`src/rtl/multiphase_clk_gen.sv`:
```
// -----------------------------------------------------------------------------
// multiphase_clk_gen
//
// Derives NUM_PHASES evenly spaced, overlapping 50%-duty phase clocks from a
// single master clock, together with a stretched, software-retriggerable
// active-low system reset for downstream blocks.
//
// A slot counter s walks 0..2N-1; each slot lasts `step` master cycles
// (counted by c). Phase i is high while s sits in the N slots starting at i.
// Stopping is graceful: each phase is masked off only at its natural falling
// edge, so no output ever produces a shortened pulse.
//
// Ports:
//   CLOCK       master clock, all logic on the rising edge
//   RESET       asynchronous active-low reset
//   RUN         level: 1 = generate phases, 0 = stop cleanly
//   STEP_LOAD   one-cycle request to load STEP_VAL
//   STEP_VAL    new slot length in master cycles (0 behaves as 1)
//   STEP_ACK    one-cycle pulse when a new step takes effect
//   SW_RESET    synchronous pulse retriggering the reset sequence
//   PHASE_CLK   registered phase clocks
//   PHASE_RISE  strobe in the cycle PHASE_CLK[i] goes 0->1
//   SYS_RESET   registered active-low system reset
//   ACTIVE      1 whenever the generator is not idle
// -----------------------------------------------------------------------------
module multiphase_clk_gen #(
    parameter int NUM_PHASES = 4,
    parameter int STEP_W     = 8,
    parameter int DEF_STEP   = 2,
    parameter int RST_HOLD   = 16,
    parameter int RST_W      = 8
) (
    input  logic                  CLOCK,
    input  logic                  RESET,
    input  logic                  RUN,
    input  logic                  STEP_LOAD,
    input  logic [STEP_W-1:0]     STEP_VAL,
    output logic                  STEP_ACK,
    input  logic                  SW_RESET,
    output logic [NUM_PHASES-1:0] PHASE_CLK,
    output logic [NUM_PHASES-1:0] PHASE_RISE,
    output logic                  SYS_RESET,
    output logic                  ACTIVE
);

    localparam int TWO_N = 2 * NUM_PHASES;
    localparam int S_W   = $clog2(TWO_N);

    localparam logic [S_W-1:0]    LAST_SLOT  = S_W'(TWO_N - 1);
    localparam logic [STEP_W-1:0] DEF_STEP_V = STEP_W'(DEF_STEP);
    localparam logic [RST_W-1:0]  HOLD_LAST  = RST_W'(RST_HOLD - 1);

    typedef enum logic [1:0] {
        ST_IDLE,
        ST_RUN,
        ST_STOP
    } state_t;

    state_t                state;
    state_t                next_state;
    logic [STEP_W-1:0]     c;
    logic [STEP_W-1:0]     next_c;
    logic [S_W-1:0]        s;
    logic [S_W-1:0]        next_s;
    logic [NUM_PHASES-1:0] mask;
    logic [NUM_PHASES-1:0] next_mask;
    logic [NUM_PHASES-1:0] next_phase;

    logic [STEP_W-1:0]     step;
    logic                  pend_flag;
    logic [STEP_W-1:0]     pend_val;
    logic [STEP_W-1:0]     load_val;

    logic [RST_W-1:0]      hold_cnt;

    logic                  running;
    logic                  adv;
    logic                  wrap;

    // Phase i is high while (slot - i) mod 2N lies in the first half.
    function automatic logic slot_high(input logic [S_W-1:0] slot, input int idx);
        int rel;
        rel = int'(slot) - idx;
        if (rel < 0) begin
            rel = rel + TWO_N;
        end
        return (rel < NUM_PHASES);
    endfunction

    // Slot in which phase idx drops low.
    function automatic logic [S_W-1:0] fall_slot(input int idx);
        return S_W'((idx + NUM_PHASES) % TWO_N);
    endfunction

    // A zero step would never advance the slot counter, so it is clamped to 1.
    assign load_val = (STEP_VAL == '0) ? STEP_W'(1) : STEP_VAL;

    // adv marks the last cycle of a slot; wrap marks the last cycle of a period.
    assign running = (state != ST_IDLE);
    assign adv     = running && (c == step - STEP_W'(1));
    assign wrap    = adv && (s == LAST_SLOT);

    // Next-state logic: counters advance whenever the generator is active;
    // while stopping, each phase is masked as its slot reaches its falling edge.
    always_comb begin
        next_state = state;
        next_c     = c;
        next_s     = s;
        next_mask  = mask;

        if (running) begin
            if (adv) begin
                next_c = '0;
                next_s = wrap ? '0 : s + S_W'(1);
            end else begin
                next_c = c + STEP_W'(1);
            end
        end

        case (state)
            ST_IDLE: begin
                if (RUN) begin
                    next_state = ST_RUN;
                    next_c     = '0;
                    next_s     = '0;
                    next_mask  = '0;
                end
            end
            ST_RUN: begin
                if (wrap) begin
                    next_mask = '0;
                end
                if (!RUN) begin
                    next_state = ST_STOP;
                end
            end
            ST_STOP: begin
                for (int i = 0; i < NUM_PHASES; i++) begin
                    if (adv && (next_s == fall_slot(i))) begin
                        next_mask[i] = 1'b1;
                    end
                end
                if (RUN) begin
                    // Resuming: masked phases stay quiet until the period restarts.
                    next_state = ST_RUN;
                    if (wrap) begin
                        next_mask = '0;
                    end
                end else if (&mask) begin
                    next_state = ST_IDLE;
                    next_c     = '0;
                    next_s     = '0;
                    next_mask  = '0;
                end
            end
            default: begin
                next_state = ST_IDLE;
            end
        endcase
    end

    // Phase outputs are decoded from the next slot so the registered clocks
    // change in the same cycle the slot counter does.
    always_comb begin
        next_phase = '0;
        if (next_state != ST_IDLE) begin
            for (int i = 0; i < NUM_PHASES; i++) begin
                next_phase[i] = !next_mask[i] && slot_high(next_s, i);
            end
        end
    end

    // State, counters and registered phase outputs.
    always_ff @(posedge CLOCK or negedge RESET) begin
        if (!RESET) begin
            state      <= ST_IDLE;
            c          <= '0;
            s          <= '0;
            mask       <= '0;
            PHASE_CLK  <= '0;
            PHASE_RISE <= '0;
            ACTIVE     <= 1'b0;
        end else begin
            state      <= next_state;
            c          <= next_c;
            s          <= next_s;
            mask       <= next_mask;
            PHASE_CLK  <= next_phase;
            PHASE_RISE <= next_phase & ~PHASE_CLK;
            ACTIVE     <= (next_state != ST_IDLE);
        end
    end

    // Step register: loads apply immediately while idle, otherwise they wait
    // for the period boundary so a period is never built from two step values.
    // A load sampled on the wrap cycle itself waits for the following wrap.
    always_ff @(posedge CLOCK or negedge RESET) begin
        if (!RESET) begin
            step      <= DEF_STEP_V;
            pend_flag <= 1'b0;
            pend_val  <= DEF_STEP_V;
            STEP_ACK  <= 1'b0;
        end else begin
            STEP_ACK <= 1'b0;
            if (state == ST_IDLE) begin
                if (STEP_LOAD) begin
                    step      <= load_val;
                    STEP_ACK  <= 1'b1;
                    pend_flag <= 1'b0;
                end
            end else begin
                if (wrap && pend_flag) begin
                    step      <= pend_val;
                    STEP_ACK  <= 1'b1;
                    pend_flag <= 1'b0;
                end
                if (STEP_LOAD) begin
                    pend_flag <= 1'b1;
                    pend_val  <= load_val;
                end
            end
        end
    end

    // Reset sequencer: SYS_RESET is held low for RST_HOLD cycles after either
    // the hard reset or a software pulse; a new pulse restarts the count.
    always_ff @(posedge CLOCK or negedge RESET) begin
        if (!RESET) begin
            hold_cnt  <= '0;
            SYS_RESET <= 1'b0;
        end else if (SW_RESET) begin
            hold_cnt  <= '0;
            SYS_RESET <= 1'b0;
        end else if (!SYS_RESET) begin
            if (hold_cnt == HOLD_LAST) begin
                SYS_RESET <= 1'b1;
            end else begin
                hold_cnt <= hold_cnt + RST_W'(1);
            end
        end
    end

endmodule

```
`config.mk`:
```
export PLATFORM = asap7
export DESIGN_NAME = multiphase_clk_gen
export DESIGN_NICKNAME = d
export VERILOG_FILES = /design/src/rtl/multiphase_clk_gen.sv
export SDC_FILE = /design/constraint.sdc
export NUM_CORES = 1
export LEC_CHECK = 0
export BUFFER_PORTS_ARGS = -buffer_cell BUFx2_ASAP7_75t_R
export CORE_UTILIZATION = 30
export CORNER = BC
export CTS_CLUSTER_DIAMETER = 25
export DETAILED_ROUTE_END_ITERATION = 16
export PLACE_DENSITY_LB_ADDON = 0.15
export SLEW_MARGIN = 20
export SYNTH_ARGS = -nofsm -noshare
export SYNTH_HDL_FRONTEND = slang
export SYNTH_SLANG_ARGS = --single-unit
```
`constraint.sdc`:
```
# times in ps, capacitances in fF
create_clock -name CLOCK -period 250 [get_ports CLOCK]
set_clock_uncertainty 15 [all_clocks]
set_input_delay 12.5 -clock CLOCK [delete_from_list [all_inputs] [get_ports CLOCK]]
set_output_delay 12.5 -clock CLOCK [all_outputs]
set_load 2 [all_outputs]
```
==> results.json, run 1 <==
{
  "grtUsageTotal": 0.0500,
  "end_kind": "flip-flop",
  "ant_nets": 0,
  "ys_warn_count": 1,
  "start_util": 0.309,
  "rsz0062_at_grt": "true",
  "grt_pass1_wl_mm": 1.25,
  "fin_crit_ps": 279,
  "place_congestion": 0.528,
  "report.final.slew_viol_count": 0,
  "antenna_cells": 0,
  "drt-total-wl_um": 735,
  "cts_sinks": 53,
  "synthDistinctLibCells": 38,
  "netlist_area_um2": 42.4,
  "cts_buffers": 5,
  "max_slew_margin": 0.744,
  "drc": 0,
  "clock_path_buffers": 2,
  "dr.pass1.iters": 3,
  "core_area_um2": 137,
  "ys.flop_type": "DFFASRHQNx1",
  "worst_pin_slew_ps": 81.8,
  "vias_per_cell": 5.62,
  "p_per_area_nw_per_um2": 12700,
  "cts_tree": "done",
  "ios": 24,
  "critPathMaxStageDelay_ps": 49,
  "synth-xor-area-share": 0.0723,
  "core.rowCount": 43,
  "r2r_setup_slack_ps": -29,
  "synthArstFlopShare": 1.00,
  "ir_worst_vdd_mv": 4.00,
  "vias": 2900,
  "final-hold-violation-count": 0,
  "crit_fanout": 6,
  "synth_compound_area_frac": 0.153,
  "critPathSlowestCell": "DFFASRHQNx1",
  "synth_comb_area_leader": "simple AND/OR/NAND/NOR gates",
  "hold_path_depth": 5,
  "drive_above_1_share": 0.428,
  "post_drt_wl_per_cell_um": 1.42,
  "root_buffer": "BUFx4",
  "finalNetCount": 444,
  "rr_worst_depth": 10,
  "crit_type": "reg2reg",
  "clkTransAtPathRegs_ps": 21,
  "portBuffers": 23,
  "setup_slack_ps": -29.2,
  "fin_util": 0.405,
  "clkLatencyLatePin_ps": 44,
  "status": "complete, but fails checks",
  "crit_chain": "BUFx3, AND2x2, XNOR2x2, OA211x2, OA221x2, BUFx3, NOR2x1, AO32x1, XNOR2x2, AND4x1",
  "fmaxAchievable_ghz": 3.58,
  "syn_area_per_cell_um2": 0.153,
  "setup_tns_ps": -463,
  "dpl.hpwl_um": 541,
  "worstPathArrival_ps": 295,
  "grt_max_degree": 30,
  "design.die.area_um2": 193,
  "yosys.area_share.adder": 0,
  "cp.required_ps": 266,
  "r2r_start": "step[1]",
  "synthCells": 277,
  "finalSetupViolCount": 20,
  "timing.rr.end": "PHASE_RISE[1]",
  "whs_endpoint": "hold_cnt[7]",
  "drt_iter0_drc": 33,
  "worstHoldPathType": "in2reg",
  "maxCapViolations": 0,
  "die_h_um": 13.9,
  "cp-start-kind": "flip-flop",
  "min_from": "SW_RESET",
  "die_w_um": 13.9,
  "syn2layout_area_growth_pct": 31.2,
  "ys_ff_latch": 53,
  "num-fill-cells": 721,
  "synth-seq-area-share": 0.474,
  "synth_simple_gate_area_frac": 0.245,
  "finalCritPeriodShare": 1.12,
  "leakagePower_uw": 0.0290,
  "violations": "negative setup slack",
  "h-tree-depth": 2,
  "grt_pass1_vias": 2783,
  "grt_overflow_total": 0
}
[cells in the mapped netlist (8+ instances only)]
cell | n | area share
OR3x1 | 9 | 0.019
OA21x2 | 9 | 0.022
AND2x2 | 19 | 0.039
AOI21x1 | 8 | 0.022
OA211x2 | 11 | 0.030
INVx1 | 31 | 0.032
NAND2x1 | 22 | 0.045
XNOR2x2 | 11 | 0.042
DFFASRHQNx1 | 53 | 0.47
NOR2x1 | 20 | 0.041
AND3x1 | 16 | 0.033
AO21x1 | 13 | 0.027
[repair_timing]
action | CTS | global route
pin swaps | 8 | 1
hold buffers | 37 | 0
setup buffers | 2 | 3
gates resized for setup | 3 | 1
setup endpoints to repair | 28 | 31
endpoints found under the hold margin | 57 | 0
[flip-flops by register name (all words and copies together), names as in the netlist]
signal      cells
SYS_RESET       1
s               3
mask            4
step            8
state           2
STEP_ACK        1
hold_cnt        8
PHASE_CLK       4
pend_val        8
PHASE_RISE      4
c               8
ACTIVE          1
pend_flag       1
[routing by layer]
| layer | wire length, um | vias to the layer above | track usage |
|---|---|---|---|
| M1 | - | 1178 | - |
| M2 | 329 | 1645 | 0.114 |
| M3 | 351 | 64 | 0.0963 |
| M4 | 37 | 13 | 0.0209 |
| M5 | 17 | 0 | 0.0150 |
| M6 | 0 | 0 | 0 |
| M7 | 0 | - | 0 |
[cell usage in the layout, fill, tap and decap left out, types with 2 or more instances in the layout]
| cell type | n |
|---|---|
| OR3x1 | 9 |
| OR4x1 | 3 |
| NOR3x1 | 2 |
| BUFx2 | 60 |
| BUFx3 | 40 |
| OA221x2 | 2 |
| NOR2x1 | 19 |
| BUFx4 | 5 |
| TIEHIx1 | 53 |
| BUFx6f | 2 |
| AND4x2 | 2 |
| NAND2x2 | 2 |
| AOI21x1 | 8 |
| OAI21x1 | 5 |
| XOR2x2 | 7 |
| AND2x2 | 19 |
| OA21x2 | 9 |
| AND3x1 | 16 |
| NAND2x1 | 21 |
| XNOR2x2 | 11 |
| AO31x2 | 2 |
| DFFASRHQNx1 | 53 |
| AND4x1 | 7 |
| OA211x2 | 11 |
| OR2x2 | 2 |
| AO21x1 | 13 |
| OA22x2 | 2 |
| INVx1 | 31 |
[worst max-delay path by stage]
stage / cells past startpoint / end / start
2_1_floorplan: 10 / step[1] / step[1]
5_1_grt: 9 / PHASE_RISE[2] / step[1]
3_3_place_gp: 8 / PHASE_RISE[2] / step[2]
4_1_cts: 8 / PHASE_RISE[2] / step[2]
3_5_place_dp: 8 / PHASE_RISE[2] / step[2]
6_report: 10 / PHASE_RISE[1] / step[1]
[cell type report]
type,count,area [um2],area share
timing repair buffer,103,8.28,0.149
clock buffer,6,0.744,0.0134
inverter,32,1.50,0.0270
multi-input combinational,183,20.2,0.363
sequential,53,20.1,0.361
tap,86,2.51,0.0451
tie,53,2.32,0.0417
[power by group]
group          leakage (uW)  total (uW)  switching, uW  internal (uW)
combinational        0.0227         249            115            133
clock              0.000609         172           96.6           75.4
sequential          0.00573         285           23.7            261
total                0.0290         705            235            470
[per-stage QoR]
stage          setup WS, ps  instance area (um2)  hold WS, ps  std cells  power [uW]
2_1_floorplan         -33.9                 44.7        -28.3        329         453
3_3_place_gp          -25.1                 51.5         11.8        468         518
3_5_place_dp          -27.2                 51.5         12.6        468         519
4_1_cts               -28.3                 55.3        0.129        513         713
5_1_grt               -34.6                 55.6        0.802        516         737
6_report              -29.2                 55.6         2.47        516         705
[cell families (layout without fill, tap and decap cells)]
family          after synthesis  in the layout
xor+xnor                     19             19
flops                        53             53
buf+inv                      40            141
other cells                   1             53
compound gates               55             55
simple gates                109            109
[worst max-delay path: cells and delay by family (launching register included)]
kind	cells	cell delay (ps)
compound gates	3	75
xor+xnor	2	46
buf+inv	2	36
flops	1	49
simple gates	3	41
No activity file was read; power rests on OpenSTA's default activity.
==> inputs of run 2 (changes only) <==
--- a/config.mk
+++ b/config.mk
@@ -10,7 +10,7 @@
 export CORNER = BC
 export CTS_CLUSTER_DIAMETER = 25
 export DETAILED_ROUTE_END_ITERATION = 16
-export PLACE_DENSITY_LB_ADDON = 0.15
+export PLACE_DENSITY = 0.5
 export SLEW_MARGIN = 20
 export SYNTH_ARGS = -nofsm -noshare
 export SYNTH_HDL_FRONTEND = slang
==> results.json, run 2 (same netlist as run 1, synthesis figures left out) <==
{
  "status": "complete, but fails checks",
  "violations": "negative setup slack",
  "ios": 24,
  "fin_crit_ps": 286,
  "cp.required_ps": 267,
  "cts_tree": "done",
  "critPathSlowestCell": "DFFASRHQNx1",
  "cts_buffers": 5,
  "clkTransAtPathRegs_ps": 22,
  "final-hold-violation-count": 0,
  "worst_pin_slew_ps": 73.9,
  "worstHoldPathType": "in2reg",
  "grtUsageTotal": 0.0512,
  "die_w_um": 13.9,
  "ant_nets": 0,
  "place_worst_setup_slack_ps": -33.6,
  "clkLatencyLatePin_ps": 45,
  "final_cell_mix": "66 x BUFx2, 53 x DFFASRHQNx1, 53 x TIEHIx1",
  "post_drt_wl_per_cell_um": 1.42,
  "r2r_setup_slack_ps": -36,
  "core_area_um2": 137,
  "grt_overflow_total": 0,
  "crit_chain": "XOR2x2, XNOR2x2, OA211x2, OA221x2, BUFx3, NOR2x1, AO32x1, XNOR2x2, AND4x1",
  "core.rowCount": 43,
  "max_slew_margin": 0.769,
  "grt_pass1_wl_mm": 1.29,
  "vias_per_cell": 5.54,
  "fin_util": 0.409,
  "num-fill-cells": 742,
  "clock_path_buffers": 2,
  "finalCritPeriodShare": 1.14,
  "fmaxAchievable_ghz": 3.50,
  "crit_type": "reg2reg",
  "rr_worst_depth": 9,
  "die_h_um": 13.9,
  "design.die.area_um2": 193,
  "p_per_area_nw_per_um2": 12900,
  "rsz0062_at_grt": "true",
  "grt_max_degree": 33,
  "dpl.hpwl_um": 532,
  "antenna_cells": 0,
  "syn2layout_area_growth_pct": 32.5,
  "layout_commonest_cell": "BUFx2",
  "drive_above_1_share": 0.438,
  "portBuffers": 23,
  "path_depth": 9,
  "finalNetCount": 450,
  "timing.rr.end": "PHASE_RISE[1]",
  "multi_input_area_um2": 20.1,
  "worstPathArrival_ps": 303,
  "path_delay_family": "compound AO/OA/AOI/OAI gates",
  "start_util": 0.309,
  "drt_iter0_drc": 20,
  "grt_pass1_vias": 2931,
  "place_congestion": 0.515,
  "end_kind": "flip-flop",
  "final-seq-area_um2": 20.1,
  "ir_worst_vdd_mv": 3.53,
  "path_common_cell": "XNOR2x2",
  "drc": 0,
  "crit_fanout": 8,
  "path_buf_inv": 1,
  "dr.pass1.iters": 3,
  "setup_slack_ps": -35.6,
  "cts_sinks": 53,
  "report.final.slew_viol_count": 0,
  "vias": 2904,
  "leakagePower_uw": 0.0291,
  "crit_path_end": "PHASE_RISE[1]",
  "drt-total-wl_um": 745,
  "maxCapViolations": 0,
  "root_buffer": "BUFx4",
  "h-tree-depth": 2,
  "cp-start-kind": "flip-flop",
  "finalSetupViolCount": 25,
  "cp-startpoint": "step[2]",
  "critPathMaxStageDelay_ps": 55,
  "r2r_start": "step[2]"
}
==> run 2: cell count changes in the layout (fill, tap and decap cells not counted) <==
cell	before	now
BUFx2	60	66
INVx1	31	30
INVx2	0	1
INVx3	0	2
NAND2x1	21	22
NAND2x2	2	1
==> run 2: worst min-delay path by stage <==
stage / from / cells after the start / end
floorplan: RESET / 0 / pend_val[1]
global placement: RESET / 1 / pend_flag
detailed placement: RESET / 1 / pend_flag
CTS: STEP_VAL[7] / 5 / pend_val[7]
global route: RUN / 5 / state[0]
finish: SW_RESET / 5 / hold_cnt[7]
==> run 2: cell type report <==
| class | instances | share of cell area |
|---|---|---|
| Clock inverter | 2 | 0.00260 |
| Timing Repair Buffer | 109 | 0.155 |
| Multi-Input combinational cell | 183 | 0.358 |
| Sequential cell | 53 | 0.358 |
| Inverter | 32 | 0.0270 |
| Tap cell | 86 | 0.0447 |
| Tie cell | 53 | 0.0413 |
| Clock buffer | 6 | 0.0132 |
==> run 2: timing repair <==
action,CTS,global route
setup buffers,3,6
pin swaps,13,8
gates resized for setup,2,2
setup endpoints to repair,27,32
hold buffers,43,0
hold endpoints to repair,62,0
==> run 2: worst register-to-register path: cells and delay by family (launching register included) <==
family | cells | stage delay [ps]
xor+xnor | 3 | 77
compound gates | 3 | 78
flops | 1 | 55
simple gates | 2 | 27
buf+inv | 1 | 20
==> run 2: report_power, final <==
part | internal (uW) | switching (uW) | leakage (uW)
registers | 261 | 24.7 | 0.00573
logic | 138 | 115 | 0.0226
clock network | 79.7 | 106 | 0.000707
total | 479 | 246 | 0.0291
==> run 2: metal layers <==
metal / vias up / routed length [um] / GRT usage
M3: 77 / 381 / 0.108
M5: 0 / 16 / 0.0148
M1: 1193 / - / -
M2: 1617 / 308 / 0.106
M6: 0 / 0 / 0
M4: 17 / 39 / 0.0209
M7: - / 0 / 0
==> run 2: through the flow <==
stage / hold WS [ps] / cells / TNS, ps / area [um2] / total power, uW
floorplan: -28.3 / 329 / -440 / 44.7 / 453
global placement: 11.6 / 465 / -454 / 51.2 / 518
detailed placement: 11.3 / 465 / -478 / 51.2 / 518
CTS: 0.139 / 519 / -518 / 55.6 / 730
global route: 0.961 / 524 / -678 / 56.1 / 758
finish: 0.740 / 524 / -492 / 56.1 / 725
